The PDK used here is ASAP7 with modified .lib files: the timing, capacitance and power values were changed, while the .lef, .gds and wire RC files are unchanged. All results below are for the modified .lib, and differ from what the original PDK gives.

<file path="src/rtl/stream_pkg.sv">
// stream_pkg: shared types and width ceilings for the DRAM stream arbiter
package stream_pkg;
  localparam int DEF_NUM_PE = 4;
  localparam int MAX_LEN_W = 8;
  localparam int MAX_ADDR_W = 16;
  typedef enum logic [1:0] {IDLE, CMD, STREAM, FINISH} stream_state_e;
  typedef struct packed {
    logic                  is_filter;
    logic [MAX_ADDR_W-1:0] addr;
    logic [MAX_LEN_W-1:0]  len;
  } stream_req_t;
endpackage

</file>
<file path="src/rtl/rr_arbiter.sv">
// rr_arbiter: combinational round-robin pick, scanning upward from last+1 with wrap
module rr_arbiter #(
  parameter int N = 4,
  localparam int IW = N > 1 ? $clog2(N) : 1
) (
  input  logic [N-1:0]  req,
  input  logic [IW-1:0] last,
  output logic [N-1:0]  grant,
  output logic [IW-1:0] id,
  output logic          any_valid
);
  logic [IW-1:0] k;
  always_comb begin
    grant = '0;
    id = '0;
    any_valid = 1'b0;
    k = '0;
    for (int i = 1; i <= N; i++) begin
      k = IW'((int'(last) + i) % N);
      if (!any_valid && req[k]) begin
        grant[k] = 1'b1;
        id = k;
        any_valid = 1'b1;
      end
    end
  end
endmodule

</file>
<file path="src/rtl/stream_arbiter.sv">
// stream_arbiter: round-robin sharing of one DRAM stream port among NUM_PE PEs.
// Define STREAM_FILTER_PRIORITY_EN to favour filter requesters during selection.
module stream_arbiter
  import stream_pkg::*;
#(
  parameter int NUM_PE = DEF_NUM_PE,
  parameter int DATA_W = 16,
  parameter int IDX_W = 4,
  parameter int LEN_W = MAX_LEN_W,
  parameter int ADDR_W = MAX_ADDR_W,
  localparam int GW = NUM_PE > 1 ? $clog2(NUM_PE) : 1
) (
  input  logic                     clk,
  input  logic                     rst,
  input  logic [NUM_PE-1:0]        pe_req_valid,
  input  logic [NUM_PE-1:0]        pe_req_type,
  input  logic [NUM_PE*ADDR_W-1:0] pe_req_addr,
  input  logic [NUM_PE*LEN_W-1:0]  pe_req_len,
  output logic [NUM_PE-1:0]        pe_req_ready,
  output logic                     dram_cmd_valid,
  input  logic                     dram_cmd_ready,
  output logic [ADDR_W-1:0]        dram_cmd_addr,
  output logic [LEN_W-1:0]         dram_cmd_len,
  input  logic                     dram_rsp_valid,
  input  logic [DATA_W-1:0]        dram_rsp_data,
  input  logic [IDX_W-1:0]         dram_rsp_idx,
  output logic [NUM_PE-1:0]        pe_data_valid,
  output logic [DATA_W-1:0]        pe_data,
  output logic [IDX_W-1:0]         pe_idx,
  output logic [NUM_PE-1:0]        stream_filter_finish,
  output logic [NUM_PE-1:0]        stream_input_finish,
  output logic                     busy,
  output logic [GW-1:0]            cur_grant
);
  stream_state_e state;
  stream_req_t req;
  logic [LEN_W-1:0] cnt;
  logic [1:0] fin_cnt;
  logic [GW-1:0] last_grant, gid;
  logic [NUM_PE-1:0] mask, grant;
  logic any;
  logic [LEN_W-1:0] sel_len;
`ifdef STREAM_FILTER_PRIORITY_EN
  assign mask = |(pe_req_valid & pe_req_type) ? pe_req_valid & pe_req_type : pe_req_valid;
`else
  assign mask = pe_req_valid;
`endif
  rr_arbiter #(.N(NUM_PE)) u_rr (
    .req(mask),
    .last(last_grant),
    .grant(grant),
    .id(gid),
    .any_valid(any)
  );
  assign sel_len = pe_req_len[gid*LEN_W +: LEN_W];
  assign dram_cmd_addr = ADDR_W'(req.addr);
  assign dram_cmd_len = LEN_W'(req.len);
  assign busy = state != IDLE;
  // fin_cnt paces FINISH: a zero-length burst enters at 0, a streamed one at 1;
  // the pulse is launched at 1 and the arbiter re-opens after 2.
  always_ff @(posedge clk) begin
    if (rst) begin
      state <= IDLE;
      req <= '0;
      cnt <= '0;
      fin_cnt <= '0;
      last_grant <= GW'(NUM_PE - 1);
      cur_grant <= '0;
      pe_req_ready <= '0;
      dram_cmd_valid <= 1'b0;
      pe_data_valid <= '0;
      pe_data <= '0;
      pe_idx <= '0;
      stream_filter_finish <= '0;
      stream_input_finish <= '0;
    end else begin
      pe_req_ready <= '0;
      pe_data_valid <= '0;
      stream_filter_finish <= '0;
      stream_input_finish <= '0;
      case (state)
        IDLE: if (any) begin
          cur_grant <= gid;
          pe_req_ready <= grant;
          req <= '{is_filter: pe_req_type[gid],
                   addr: MAX_ADDR_W'(pe_req_addr[gid*ADDR_W +: ADDR_W]),
                   len: MAX_LEN_W'(sel_len)};
          fin_cnt <= '0;
          state <= sel_len == '0 ? FINISH : CMD;
          dram_cmd_valid <= sel_len != '0;
        end
        CMD: if (dram_cmd_ready) begin
          dram_cmd_valid <= 1'b0;
          cnt <= '0;
          state <= STREAM;
        end
        STREAM: if (dram_rsp_valid) begin
          pe_data_valid <= NUM_PE'(1) << cur_grant;
          pe_data <= dram_rsp_data;
          pe_idx <= dram_rsp_idx;
          cnt <= cnt + LEN_W'(1);
          if (cnt == dram_cmd_len - LEN_W'(1)) begin
            state <= FINISH;
            fin_cnt <= 2'd1;
          end
        end
        FINISH: begin
          fin_cnt <= fin_cnt + 2'd1;
          stream_filter_finish <= fin_cnt == 2'd1 && req.is_filter ? NUM_PE'(1) << cur_grant : '0;
          stream_input_finish <= fin_cnt == 2'd1 && !req.is_filter ? NUM_PE'(1) << cur_grant : '0;
          if (fin_cnt == 2'd2) begin
            last_grant <= cur_grant;
            state <= IDLE;
          end
        end
        default: state <= IDLE;
      endcase
    end
  end
endmodule

</file>
<file path="config.mk">
export PLATFORM = asap7
export DESIGN_NAME = stream_arbiter
export DESIGN_NICKNAME = d
export VERILOG_FILES = /design/src/rtl/stream_pkg.sv /design/src/rtl/rr_arbiter.sv /design/src/rtl/stream_arbiter.sv
export SDC_FILE = /design/constraint.sdc
export NUM_CORES = 1
export LEC_CHECK = 0
export ABC_AREA = 1
export BUFFER_PORTS_ARGS = -buffer_cell BUFx2_ASAP7_75t_R
export CORE_MARGIN = 1.5
export CORE_UTILIZATION = 41
export CORNER = WC
export DETAILED_ROUTE_END_ITERATION = 12
export GPL_TIMING_DRIVEN = 0
export PLACE_DENSITY = 0.75
export SETUP_SLACK_MARGIN = 10.0
export SLEW_MARGIN = 10
export SYNTH_ARGS = -nofsm -noshare
export SYNTH_HDL_FRONTEND = slang
export SYNTH_SLANG_ARGS = --single-unit
export WC_NLDM_LIB_FILES = /design/modified/asap7sc7p5t_AO_RVT_SS_nldm_211120.lib /design/modified/asap7sc7p5t_INVBUF_RVT_SS_nldm_220122.lib /design/modified/asap7sc7p5t_OA_RVT_SS_nldm_211120.lib /design/modified/asap7sc7p5t_SIMPLE_RVT_SS_nldm_211120.lib /design/modified/asap7sc7p5t_SEQ_RVT_SS_nldm_220123.lib
</file>
<file path="constraint.sdc">
# times in ps, capacitances in fF
create_clock -name clk -period 535 [get_ports clk]
set_input_delay 53.5 -clock clk [delete_from_list [all_inputs] [get_ports clk]]
set_output_delay 53.5 -clock clk [all_outputs]
set_load 2 [all_outputs]
</file>
<file path="asap7_excerpts/config.mk">
# Excerpt of asap7/config.mk
# The design's config.mk overrides what is set with ?=.
export DONT_USE_CELLS          = *x1p*_ASAP7* *xp*_ASAP7*
export DONT_USE_CELLS          += SDF* ICG*
export IO_PLACER_H             ?= M4
export IO_PLACER_V             ?= M5
export MIN_ROUTING_LAYER       ?= M2
export MIN_CLK_ROUTING_LAYER   ?= M4
export MAX_ROUTING_LAYER       ?= M7
</file>
<file path="asap7_excerpts/tech.lef">
# Excerpt of asap7/lef/asap7_tech_1x_201209.lef
LAYER M1
  TYPE ROUTING ;
  DIRECTION VERTICAL ;
  PITCH 0.036 ;
  WIDTH 0.018 ;
END M1
LAYER M2
  TYPE ROUTING ;
  DIRECTION HORIZONTAL ;
  WIDTH 0.018 ;
  PITCH 0.045 0.036 ;
END M2
LAYER M3
  TYPE ROUTING ;
  DIRECTION VERTICAL ;
  PITCH 0.036 ;
  WIDTH 0.018 ;
END M3
LAYER M4
  TYPE ROUTING ;
  DIRECTION HORIZONTAL ;
  PITCH 0.048 ;
  WIDTH 0.024 ;
END M4
LAYER M5
  TYPE ROUTING ;
  DIRECTION VERTICAL ;
  PITCH 0.048 ;
  WIDTH 0.024 ;
END M5
LAYER M6
  TYPE ROUTING ;
  DIRECTION HORIZONTAL ;
  PITCH 0.064 ;
  WIDTH 0.032 ;
END M6
LAYER M7
  TYPE ROUTING ;
  DIRECTION VERTICAL ;
  PITCH 0.064 ;
  WIDTH 0.032 ;
  TYPE ROUTING ;
  DIRECTION VERTICAL ;
END M7
# Excerpt of asap7/lef/asap7sc7p5t_28_R_1x_220121a.lef
SITE asap7sc7p5t
  CLASS CORE ;
  SIZE 0.054 BY 0.270 ;
END asap7sc7p5t
</file>
<file path="asap7_excerpts/setRC.tcl">
# Excerpt of asap7/setRC.tcl
# Resistance in kohm and capacitance in fF, per um of wire. Final timing uses extracted values instead.
set_layer_rc -layer M2 -resistance 4.62311E-02 -capacitance 1.84542E-01
set_layer_rc -layer M3 -resistance 3.63251E-02 -capacitance 1.53955E-01
set_layer_rc -layer M4 -resistance 2.03083E-02 -capacitance 1.89434E-01
set_layer_rc -layer M5 -resistance 1.93005E-02 -capacitance 1.71593E-01
set_layer_rc -layer M6 -resistance 1.18619E-02 -capacitance 1.76146E-01
set_layer_rc -layer M7 -resistance 1.25311E-02 -capacitance 1.47030E-01
set_wire_rc -signal -resistance 3.23151E-02 -capacitance 1.73323E-01
set_wire_rc -clock -resistance 5.13971E-02 -capacitance 1.44549E-01
</file>
<file path="asap7_excerpts/modified/cells.lib">
/* modified .lib (not the original values) */
/* An excerpt, not the whole library; the values are the modified ones that the flow read. Cells:
   for some kinds of gate, the type with the most total area after synthesis (run 1). Some cells of
   the worst setup path after layout (run 1) are included. Delay tables are given for some arcs of
   that path, cut to the rows and columns near its slews and loads. Where several tables fit an
   arc's edges, the slowest sets its delay; tables that set no delay on this path are left out.
   Further tables are examples, with their first few index points only. All files have the units and
   conditions of the first. Everything else is left out. */
/* /design/modified/asap7sc7p5t_AO_RVT_SS_nldm_211120.lib (modified) */
library (asap7sc7p5t_AO_RVT_SS_nldm_211120) {
  delay_model : table_lookup;
  capacitive_load_unit (1,ff);
  leakage_power_unit : "1pW";
  time_unit : "1ps";
  voltage_unit : "1V";
  nom_voltage : 0.63;
  lu_table_template (delay_template_7x7_x1) {
    variable_1 : input_net_transition;
    variable_2 : total_output_net_capacitance;
  }
  power_lut_template (power_template_7x7_x1) {
    variable_1 : input_transition_time;
    variable_2 : total_output_net_capacitance;
  }
  cell (AOI21x1_ASAP7_75t_R) {
    area : 0.11664;
    leakage_power () {
      value : 1627.89;
    }
    pin (Y) {
      direction : output;
      function : "(!A1 * !B) + (!A2 * !B)";
      timing () {
        related_pin : "B";
        timing_sense : negative_unate;
        timing_type : combinational;
        when : "(A1 * !A2)";
        cell_rise (delay_template_7x7_x1) {
          index_1 ("10, 20, 40");
          index_2 ("0.36, 0.72");
          values ( \
            "10.1046, 11.8695", \
            "12.2878, 14.025", \
            "15.4155, 17.7083" \
          );
        }
      }
      internal_power () {
        related_pin : "B";
        when : "(!A1 * !A2)";
        rise_power (power_template_7x7_x1) {
          index_1 ("5, 10");
          index_2 ("0.36, 0.72, 1.44");
          values ( \
            "0.166541, 0.16858, 0.170564", \
            "0.163671, 0.164753, 0.16756" \
          );
        }
      }
    }
    pin (A1) {
      direction : input;
      capacitance : 1.00886;
    }
    pin (A2) {
      direction : input;
      capacitance : 0.867645;
    }
    pin (B) {
      direction : input;
      capacitance : 1.04502;
    }
  }
}
/* /design/modified/asap7sc7p5t_INVBUF_RVT_SS_nldm_220122.lib (modified) */
library (asap7sc7p5t_INVBUF_RVT_SS_nldm_211120) {
  lu_table_template (delay_template_7x7_x1) {
    variable_1 : input_net_transition;
    variable_2 : total_output_net_capacitance;
  }
  cell (BUFx2_ASAP7_75t_R) {
    area : 0.0729;
    leakage_power () {
      value : 2187.64;
    }
    pin (Y) {
      direction : output;
      function : "A";
    }
    pin (A) {
      direction : input;
      capacitance : 0.481175;
    }
  }
  cell (BUFx3_ASAP7_75t_R) {
    area : 0.08748;
    pin (Y) {
      direction : output;
      function : "A";
      timing () {
        related_pin : "A";
        timing_sense : positive_unate;
        timing_type : combinational;
        cell_fall (delay_template_7x7_x1) {
          index_1 ("20, 40");
          index_2 ("5.76, 11.52");
          values ( \
            "28.1739, 35.3744", \
            "33.1767, 40.3742" \
          );
        }
      }
    }
    pin (A) {
      direction : input;
      capacitance : 0.558322;
    }
  }
  cell (INVx1_ASAP7_75t_R) {
    area : 0.04374;
    leakage_power () {
      value : 636.442;
    }
    pin (Y) {
      direction : output;
      function : "!A";
    }
    pin (A) {
      direction : input;
      capacitance : 0.434075;
    }
  }
  cell (INVx2_ASAP7_75t_R) {
    area : 0.05832;
    pin (Y) {
      direction : output;
      function : "!A";
      timing () {
        related_pin : "A";
        timing_sense : negative_unate;
        timing_type : combinational;
        cell_rise (delay_template_7x7_x1) {
          index_1 ("40, 80, 160");
          index_2 ("2.88, 5.76, 11.52, 23.04");
          values ( \
            "23.9595, 33.2713, 50.1414, 84.0867", \
            "32.0627, 45.1749, 64.3412, 98.1005", \
            "42.4295, 60.6782, 87.683, 126.422" \
          );
        }
      }
    }
    pin (A) {
      direction : input;
      capacitance : 0.83202;
    }
  }
}
/* /design/modified/asap7sc7p5t_OA_RVT_SS_nldm_211120.lib (modified) */
library (asap7sc7p5t_OA_RVT_SS_nldm_211120) {
  lu_table_template (delay_template_7x7_x1) {
    variable_1 : input_net_transition;
    variable_2 : total_output_net_capacitance;
  }
  power_lut_template (power_template_7x7_x1) {
    variable_1 : input_transition_time;
    variable_2 : total_output_net_capacitance;
  }
  cell (OA21x2_ASAP7_75t_R) {
    area : 0.10206;
    leakage_power () {
      value : 2320.98;
    }
    pin (Y) {
      direction : output;
      function : "(A1 * B) + (A2 * B)";
      timing () {
        related_pin : "A1";
        timing_sense : positive_unate;
        timing_type : combinational;
        cell_rise (delay_template_7x7_x1) {
          index_1 ("5, 10");
          index_2 ("1.44, 2.88, 5.76");
          values ( \
            "28.0835, 33.4795, 42.8977", \
            "29.5074, 34.9109, 44.3322" \
          );
        }
      }
      internal_power () {
        related_pin : "B";
        when : "(!A1 * A2)";
        rise_power (power_template_7x7_x1) {
          index_1 ("5, 10");
          index_2 ("1.44, 2.88");
          values ( \
            "0.152796, 0.159508", \
            "0.150658, 0.157134" \
          );
        }
      }
    }
    pin (A1) {
      direction : input;
      capacitance : 0.518135;
    }
    pin (A2) {
      direction : input;
      capacitance : 0.548353;
    }
    pin (B) {
      direction : input;
      capacitance : 0.536924;
    }
  }
}
/* /design/modified/asap7sc7p5t_SIMPLE_RVT_SS_nldm_211120.lib (modified) */
library (asap7sc7p5t_SIMPLE_RVT_SS_nldm_211120) {
  lu_table_template (delay_template_7x7_x1) {
    variable_1 : input_net_transition;
    variable_2 : total_output_net_capacitance;
  }
  cell (AND2x2_ASAP7_75t_R) {
    area : 0.08748;
    leakage_power () {
      value : 1784.18;
    }
    pin (Y) {
      direction : output;
      function : "(A * B)";
      timing () {
        related_pin : "B";
        timing_sense : positive_unate;
        timing_type : combinational;
        cell_rise (delay_template_7x7_x1) {
          index_1 ("40, 80, 160");
          index_2 ("5.76, 11.52");
          values ( \
            "35.6142, 47.8735", \
            "41.8362, 54.1494", \
            "50.1105, 62.6353" \
          );
        }
      }
    }
    pin (A) {
      direction : input;
      capacitance : 0.478821;
    }
    pin (B) {
      direction : input;
      capacitance : 0.524715;
    }
  }
  cell (NAND2x1_ASAP7_75t_R) {
    area : 0.08748;
    leakage_power () {
      value : 1030.1;
    }
    pin (Y) {
      direction : output;
      function : "(!A) + (!B)";
      timing () {
        related_pin : "B";
        timing_sense : negative_unate;
        timing_type : combinational;
        cell_rise (delay_template_7x7_x1) {
          index_1 ("20, 40");
          index_2 ("0.72, 1.44, 2.88");
          values ( \
            "16.4951, 20.9805, 29.9549", \
            "21.7192, 27.6244, 36.8691" \
          );
        }
      }
    }
    pin (A) {
      direction : input;
      capacitance : 0.943397;
    }
    pin (B) {
      direction : input;
      capacitance : 0.942933;
    }
  }
  cell (NOR2x1_ASAP7_75t_R) {
    area : 0.08748;
    leakage_power () {
      value : 865.619;
    }
    pin (Y) {
      direction : output;
      function : "(!A * !B)";
      timing () {
        related_pin : "A";
        timing_sense : negative_unate;
        timing_type : combinational;
        cell_rise (delay_template_7x7_x1) {
          index_1 ("5, 10, 20");
          index_2 ("0.72, 1.44, 2.88");
          values ( \
            "14.2236, 18.9667, 28.3494", \
            "15.8883, 20.6666, 30.0879", \
            "18.7702, 23.5842, 33.0628" \
          );
        }
      }
    }
    pin (A) {
      direction : input;
      capacitance : 0.921401;
    }
    pin (B) {
      direction : input;
      capacitance : 0.936541;
    }
  }
  cell (OR3x1_ASAP7_75t_R) {
    area : 0.08748;
    leakage_power () {
      value : 925.34;
    }
    pin (Y) {
      direction : output;
      function : "(A) + (B) + (C)";
      timing () {
        related_pin : "A";
        timing_sense : positive_unate;
        timing_type : combinational;
        cell_rise (delay_template_7x7_x1) {
          index_1 ("5, 10");
          index_2 ("0.72, 1.44, 2.88");
          values ( \
            "21.9459, 27.5056, 38.1591", \
            "23.9354, 29.5225, 40.2262" \
          );
        }
      }
    }
    pin (A) {
      direction : input;
      capacitance : 0.532704;
    }
    pin (B) {
      direction : input;
      capacitance : 0.495576;
    }
    pin (C) {
      direction : input;
      capacitance : 0.496081;
    }
  }
  cell (XOR2x2_ASAP7_75t_R) {
    area : 0.16038;
    leakage_power () {
      value : 3884.01;
    }
    pin (Y) {
      direction : output;
      function : "(A * !B) + (!A * B)";
      timing () {
        related_pin : "A";
        timing_sense : positive_unate;
        timing_type : combinational;
        when : "!B";
        cell_rise (delay_template_7x7_x1) {
          index_1 ("5, 10, 20");
          index_2 ("1.44, 2.88");
          values ( \
            "35.3123, 41.8392", \
            "36.8694, 43.3823", \
            "39.5516, 46.0644" \
          );
        }
      }
    }
    pin (A) {
      direction : input;
      capacitance : 0.643914;
    }
    pin (B) {
      direction : input;
      capacitance : 0.684879;
    }
  }
}
/* /design/modified/asap7sc7p5t_SEQ_RVT_SS_nldm_220123.lib (modified) */
library (asap7sc7p5t_SEQ_RVT_SS_nldm_220123) {
  lu_table_template (delay_template_7x7) {
    variable_1 : input_net_transition;
    variable_2 : total_output_net_capacitance;
  }
  power_lut_template (passive_power_template_7x1) {
    variable_1 : input_transition_time;
  }
  cell (DFFHQNx1_ASAP7_75t_R) {
    area : 0.2916;
    leakage_power () {
      value : 3903.82;
    }
    pin (QN) {
      direction : output;
      function : "IQN";
      timing () {
        related_pin : "CLK";
        timing_sense : non_unate;
        timing_type : rising_edge;
        cell_fall (delay_template_7x7) {
          index_1 ("10, 20, 40");
          index_2 ("1.44, 2.88");
          values ( \
            "78.2695, 91.2296", \
            "81.8521, 94.8028", \
            "88.6114, 101.565" \
          );
        }
      }
    }
    pin (CLK) {
      direction : input;
      capacitance : 0.366243;
      internal_power () {
        when : "(!D * !QN)";
        fall_power (passive_power_template_7x1) {
          index_1 ("5, 10");
          values ( \
            "0.618284, 0.615403" \
          );
        }
      }
    }
    pin (D) {
      direction : input;
      capacitance : 0.430275;
    }
    ff (IQN,IQNN) {
      clocked_on : "CLK";
      next_state : "!D";
    }
  }
}
</file>
(results with the modified .lib)
Cells and area after synthesis (run 1), for the excerpt's cell types
Cells by type: DFFHQNx1 (count 78, area 22.745 sq um); AOI21x1 (count 56, area 6.532 sq um); OA21x2 (count 58, area 5.919 sq um); INVx1 (count 116, area 5.074 sq um); BUFx2 (count 51, area 3.718 sq um); AND2x2 (count 40, area 3.499 sq um); NAND2x1 (count 35, area 3.062 sq um); NOR2x1 (count 32, area 2.799 sq um); XOR2x2 (count 11, area 1.764 sq um); BUFx3 (count 12, area 1.050 sq um); OR3x1 (count 8, area 0.700 sq um); INVx2 (count 1, area 0.058 sq um); other types (22) (count 166, area 19.187 sq um); total (count 664, area 76.108 sq um).

Slew, load and delay along the final worst setup path (run 1)
With extracted wires. A load is pins plus wire; the timer also models wire resistance, so a delay can differ from the table's value at that load.

Path kind: register to register. Clock arrival at the launching flip-flop: 62.7 ps.

Arcs: DFFHQNx1 (pins CLK -> QN, edge in and out rise -> fall, wire delay to the input 0.0 ps, slew at the input 24.0 ps, load capacitance 2.09 fF, arc delay 88.9 ps); INVx2 (pins A -> Y, edge in and out fall -> rise, wire delay to the input 0.2 ps, slew at the input 47.2 ps, load capacitance 7.54 fF, arc delay 40.4 ps); NAND2x2 (pins B -> Y, edge in and out rise -> fall, wire delay to the input 0.6 ps, slew at the input 58.7 ps, load capacitance 5.23 fF, arc delay 31.2 ps); NAND2x1 (pins A -> Y, edge in and out fall -> rise, wire delay to the input 0.8 ps, slew at the input 38.5 ps, load capacitance 0.51 fF, arc delay 23.4 ps); INVx1 (pins A -> Y, edge in and out rise -> fall, wire delay to the input 0.0 ps, slew at the input 22.8 ps, load capacitance 2.15 fF, arc delay 19.8 ps); AOI21x1 (pins A1 -> Y, edge in and out fall -> rise, wire delay to the input 0.1 ps, slew at the input 24.8 ps, load capacitance 2.46 fF, arc delay 22.0 ps); AND2x4 (pins A -> Y, edge in and out rise -> rise, wire delay to the input 0.3 ps, slew at the input 34.3 ps, load capacitance 6.07 fF, arc delay 26.4 ps); NAND2x1 (pins B -> Y, edge in and out rise -> fall, wire delay to the input 0.8 ps, slew at the input 20.0 ps, load capacitance 2.04 fF, arc delay 18.7 ps); NAND2x1 (pins B -> Y, edge in and out fall -> rise, wire delay to the input 0.2 ps, slew at the input 27.8 ps, load capacitance 2.75 fF, arc delay 31.5 ps); AND2x2 (pins B -> Y, edge in and out rise -> rise, wire delay to the input 0.6 ps, slew at the input 47.1 ps, load capacitance 6.70 fF, arc delay 38.2 ps); INVx3 (pins A -> Y, edge in and out rise -> fall, wire delay to the input 1.3 ps, slew at the input 37.4 ps, load capacitance 3.84 fF, arc delay 19.2 ps); BUFx3 (pins A -> Y, edge in and out fall -> fall, wire delay to the input 0.3 ps, slew at the input 20.7 ps, load capacitance 9.31 fF, arc delay 31.8 ps); BUFx2 (pins A -> Y, edge in and out fall -> fall, wire delay to the input 1.9 ps, slew at the input 30.1 ps, load capacitance 8.78 fF, arc delay 40.2 ps); AO21x1 (pins A1 -> Y, edge in and out fall -> fall, wire delay to the input 0.8 ps, slew at the input 38.7 ps, load capacitance 1.16 fF, arc delay 30.5 ps); AOI21x1 (pins B -> Y, edge in and out fall -> rise, wire delay to the input 0.1 ps, slew at the input 14.3 ps, load capacitance 0.49 fF, arc delay 11.7 ps).

Arrival: 544.7 ps. Data required time: 581.5 ps. Slack: 36.7 ps.

(results with the modified .lib)
==> results_dict.tcl, run 1 <==
set metrics [dict create \
    outcome "finished clean" \
    synth_common_cells "INVx1, DFFHQNx1, OA21x2, AOI21x1, BUFx2" \
    path_cells "INVx2 -> NAND2x2 -> NAND2x1 -> INVx1 -> AOI21x1 -> AND2x4 -> NAND2x1 -> NAND2x1 -> AND2x2 -> INVx3 -> BUFx3 -> BUFx2 -> AO21x1 -> AOI21x1" \
    wl_m3_um 740 \
    synth_xor_area_share_pct 2.529 \
    hold_ws_ps 7.258 \
    antennaDiodeCount 0 \
    area_delta_synth_final_pct 25.40 \
    synth-simple-area-share_pct 18.18 \
    worstPathArrival_ps 545 \
    numCtsBuffers 9 \
    cts_setup_buffers 0 \
    ant_nets 0 \
    critPathKind "flop to flop" \
    post-route-util_pct 51.95 \
    slew_viol_final 0 \
    drc_errors 0 \
    synth_area_um2 76.11 \
    viasPerCell 6.151 \
    wirelength_um 1768 \
    clock_latency_ps 65 \
    max_stage_delay_ps 89 \
    yosys_most_used_dff "DFFHQNx1" \
    r2r-start "last_grant[1]" \
    synthAdderAreaFrac_pct 0 \
    worst-path-max-fanout 10 \
    power_mw 0.6192 \
    layout.nets 993 \
    timing.rr.end "dram_cmd_addr[5]" \
    reg2regPathDepth 14 \
    die_h_um 16.62 \
    gr-total-overflow 0 \
    synthTopCellsByArea "DFFHQNx1, AOI21x1, OA21x2" \
    setup_viol_count_final 0 \
    die_w_um 16.62 \
    finClkSkew_ps 5.336 \
    grt_max_degree 15 \
    cts_buffer_depth 2 \
    holdBufCountCts 0 \
    worst_slew_pin_slew_ps 89.93 \
    hold_viol 0 \
    p_leak_nw 1268 \
    ir_worst_vdd_mv 1.838 \
    cts_resized 0 \
    rows 50 \
    hold_class "primary input to flop" \
    ys_types 34 \
    grt_pass1_wl_um 2788 \
    p_per_area_nw_per_um2 6488 \
    dieArea_um2 276.4 \
    cts_tree "built" \
    r2r_slack_ps 37 \
    drt-initial-drc-count 91 \
    min_path_cells 3 \
    fin_tns_setup_ps 0 \
    firstDrtPassIters 4 \
    critPathSlowestCell "DFFHQNx1" \
    port_buffers 190 \
    gp_congestion 0.5477 \
    synth_top_cell_by_area "DFFHQNx1" \
    max_slew_margin_pct 71.90 \
    fin_crit_sh_pct 93.13 \
    drive_above_1_share_pct 47.24 \
    ios 192 \
    fin_crit_ps 498.3 \
    grt_pass1_vias 5642 \
    wl_m4_um 221 \
    hold_start "pe_req_addr[23]" \
    synth_fp_nets 792 \
    worstPathRequired_ps 581 \
    coreArea_um2 183.7 \
    ys_seq_elements 78 \
    highest_layer "M5" \
    synth-seq-area-share_pct 29.89 \
    wl_per_cell_um 1.823 \
    worstSetupEndpointType "flop" \
    hold_end "dram_cmd_addr[7]" \
    yosys_warnings 1 \
    rsz0062_at_grt "false" \
    worst_path_most_repeated_cell "NAND2x1" \
    max_freq_ghz 2.007 \
    yosysTopAreaCellShare_pct 29.89 \
    drt-m2-wl_um 687 \
    place_hpwl_um 1477 \
    synth_compound_area_share_pct 34.23 \
    clkSinkCount 78 \
    htree_levels 3 \
    syn_inst 664 \
    start_util_pct 41.43 \
    startpoint_type "flop" \
    yosys.cell_count.top_type "INVx1" \
    synth_comb_area_leader "compound AO/OA/AOI/OAI gates" \
    grtUsageTotal_pct 7.747 \
    clkTransAtPathRegs_ps 27 \
    root_buffer "BUFx4" \
    vias 5966 \
    cap_viol_max_count 0 \
    synth.avg_cell_area_um2 0.1146 \
    async_flop_share_pct 0 \
]
## cell families (layout without fill, tap and decap cells)
| kind of cell | count (synthesis) | after routing |
|---|---|---|
| buf+inv | 192 | 398 |
| simple gates | 153 | 153 |
| flops | 78 | 78 |
| xor+xnor | 12 | 12 |
| compound gates | 229 | 229 |
## registers in the layout, summed over array words and instances (netlist names)
register / count
cnt: 8
cur_grant: 2
dram_cmd_addr: 16
dram_cmd_len: 8
dram_cmd_valid: 1
fin_cnt: 2
last_grant: 2
pe_data: 16
pe_data_valid: 4
pe_idx: 4
pe_req_ready: 4
req: 1
state: 2
stream_filter_finish: 4
stream_input_finish: 4
## final cells by class
type	instances	area, um2
fill	970	88.27
multi-input combinational	394	41.82
sequential	78	22.74
timing repair buffer	190	13.85
buffer	71	6.080
inverter	121	5.468
tap	100	2.916
clock buffer	12	1.735
clock inverter	4	0.8311
## metrics by stage
| step | setup WS (ps) | std cells | area [um2] |
|---|---|---|---|
| finish | 36.73 | 970 | 95.44 |
| global route | 15.07 | 970 | 95.44 |
| CTS | 34.31 | 970 | 95.44 |
| detailed placement | 33.32 | 954 | 92.87 |
| global placement | 36.88 | 954 | 92.87 |
| floorplan | 83.04 | 664 | 76.11 |
## worst max path at each step
stage	depth (start not counted)	end	start
after global routing	14	dram_cmd_addr[10]	last_grant[1]
after global placement	14	dram_cmd_addr[10]	last_grant[1]
after CTS	14	dram_cmd_addr[10]	last_grant[1]
final	14	dram_cmd_addr[5]	last_grant[1]
after floorplan	17	state[1]	last_grant[1]
after detailed placement	14	dram_cmd_addr[10]	last_grant[1]
## worst max-delay path, delay by kind of cell (launching register included)
kind,cells,cell delay [ps]
flip-flops,1,89
AND/OR/NAND/NOR,6,169
AO/OA/AOI/OAI,3,64
buffers and inverters,5,151
## placed cells by master (no fill, tap or decap), drive strengths merged
cell and count:
CKINVDC 2, AND4 3, AOI21 56, AOI22 12
AND2 42, OAI21 29, XOR2 11, INV 123
AOI211 3, AO21 42, OA21 58, XNOR2 1
NOR2 33, OA211 11, OA22 1, OAI22 8
BUF 273, AO22 1, DFFHQN 78, AO32 1
NAND2 39, AOI221 7, AND3 28, OR3 8
## layer usage
metal,up-vias,track usage [%]
M7,-,0
M6,0,0
M5,0,3.564
M4,114,4.259
M3,367,13.82
M2,2957,16.56
M1,2528,-
## power breakdown
part / total (mW) / internal [mW] / switching (mW)
logic: 0.262 / 0.131 / 0.130
clock network: 0.0929 / 0.0478 / 0.0451
registers: 0.264 / 0.251 / 0.0133
Power figures use the tool's default switching activity.
==> run 2: changes to the inputs <==
Settings changed: CORE_MARGIN 1.5 to 2.
(results with the modified .lib)
==> run 2 against run 1 <==
Net effect: wire length rose by 7.7%; total power fell by 1.7%; first-iteration DRC count fell by 20%; clock power fell by 13%; setup slack got worse by 2.6 ps; register-to-register slack got worse by 3 ps; via count rose by 0.79%; critical path type unchanged; sequential share of layout area rose by 0.20 points; sequential cell count did not move; final area fell by 0.84%.
==> results_dict.tcl, run 2 (synthesis results as in run 1) <==
set metrics [dict create \
    fin_tns_setup_ps 0 \
    worstSetupEndpointType "flop" \
    postPlaceCellArea_um2 92.82 \
    grt_max_degree 14 \
    critPathTopFamily "simple AND/OR/NAND/NOR gates" \
    worst_path_most_repeated_cell "NAND2x1" \
    rsz0062_at_grt "false" \
    coreArea_um2 179.3 \
    grtUsageTotal_pct 7.297 \
    clock_latency_ps 64 \
    grt_pass1_wl_um 2875 \
    drive_above_1_share_pct 47.01 \
    grt_pass1_vias 5660 \
    numCtsBuffers 9 \
    htree_levels 3 \
    root_buffer "BUFx4" \
    timing.critical_path.buf_inv 5 \
    clkTransAtPathRegs_ps 26 \
    r2r_slack_ps 34 \
    gr-total-overflow 0 \
    wl_per_cell_um 1.967 \
    mostFrequentLayoutCells "BUFx2, INVx1, DFFHQNx1" \
    comb_power_share_pct 43.3 \
    die_h_um 17.62 \
    max_freq_ghz 1.997 \
    cts_buffer_depth 2 \
    register_area_um2 22.74 \
    post-route-util_pct 52.78 \
    worst-path-max-fanout 10 \
    clkSinkCount 78 \
    wirelength_um 1904 \
    fin_crit_ps 500.9 \
    drt-initial-drc-count 73 \
    die_w_um 17.62 \
    multiInputGateArea_um2 41.82 \
    power.switching_mw 0.1869 \
    rows 49 \
    power.share.sequential_pct 43.4 \
    worstPathArrival_ps 546 \
    finClkSkew_ps 4.299 \
    drc_errors 0 \
    swShare_pct 30.72 \
    nFillCells 1003 \
    power_mw 0.6084 \
    dieArea_um2 310.6 \
    hold_viol 0 \
    p_clk_share_pct 13.3 \
    vias 6013 \
    layout.nets 993 \
    start_util_pct 42.44 \
    worst_slew_pin_slew_ps 90.43 \
    holdBufCountCts 0 \
    critPathKind "flop to flop" \
    placed_cells 952 \
    hold_class "primary input to flop" \
    ios 192 \
    critPathSlowestCell "DFFHQNx1" \
    p_per_area_nw_per_um2 6429 \
    firstDrtPassIters 4 \
    final_common_cell "BUFx2" \
    setup_viol_count_final 0 \
    fin_crit_sh_pct 93.62 \
    slew_viol_final 0 \
    port_buffers 190 \
    stdcell_count 968 \
    outcome "finished clean" \
    finalInstanceArea_um2 94.64 \
    max_slew_margin_pct 71.74 \
    viasPerCell 6.212 \
    ant_nets 0 \
    startpoint_type "flop" \
    gp_congestion 0.5701 \
    cts_resized 0 \
    path_cells "INVx2 -> NAND2x2 -> NAND2x1 -> INVx1 -> AOI21x1 -> AND2x4 -> NAND2x1 -> NAND2x1 -> AND2x2 -> INVx3 -> BUFx3 -> BUFx2 -> AO21x1 -> AOI21x1" \
    ir_worst_vdd_mv 1.740 \
    cts_setup_buffers 0 \
    p_leak_nw 1259 \
    internal_power_mw 0.4202 \
    place_hpwl_um 1597 \
    cts_tree "built" \
    worstPathRequired_ps 580 \
    area_delta_synth_final_pct 24.35 \
    cap_viol_max_count 0 \
    max_stage_delay_ps 89 \
    antennaDiodeCount 0 \
]
run 2: changes by cell type in the layout (fill, tap and decap cells not counted):
cell and delta:
BUFx8 -1, INVx5 +1, INVx1 +2, CKINVDCx5p33 -2
INVx4 +1, BUFx10 -1
run 2: through the flow:
| step | hold slack (ps) | setup slack (ps) |
|---|---|---|
| floorplan | 60.47 | 83.04 |
| global placement | 76.79 | 38.01 |
| detailed placement | 75.87 | 33.37 |
| CTS | 7.886 | 35.61 |
| global route | 6.232 | 13.36 |
| finish | 9.576 | 34.14 |
run 2: layout make-up:
cell class / count / area share [%]
tap: 98 / 3.020
inverter: 121 / 5.777
multi-input combinational: 394 / 44.18
sequential: 78 / 24.03
buffer: 71 / 6.424
clock inverter: 6 / 0.4930
timing repair buffer: 190 / 14.64
clock buffer: 10 / 1.433
run 2: layer usage:
layer  routed length [um]  share of wire [%]  global-route usage [%]
M5                    148                7.8                   3.441
M6                      0                  0                       0
M7                      0                  0                       0
M3                    748                 39                   12.59
M2                    742                 39                   15.61
M4                    264                 14                   4.491
run 2: worst min-delay path, stage by stage:
cell     delay [ps]
BUFx2            17
OAI21x1          16
OAI22x1           9
run 2: power by group through the flow:
stage               sequential (mW)  combinational, mW  clock, mW
finish                        0.264              0.263     0.0811
global route                  0.266              0.278     0.0870
CTS                           0.264              0.266     0.0825
detailed placement            0.271              0.265          0
global placement              0.271              0.264          0
floorplan                     0.269              0.207          0
run 2: path summary, 6_finish.rpt:
kind                       endpoint              start  depth (start not counted)
setup / recovery   dram_cmd_addr[5]      last_grant[1]                         14
setup reg to reg   dram_cmd_addr[5]      last_grant[1]                         14
hold reg to reg   dram_cmd_addr[12]  dram_cmd_addr[12]                          1
hold / removal     dram_cmd_addr[3]    pe_req_addr[19]                          3
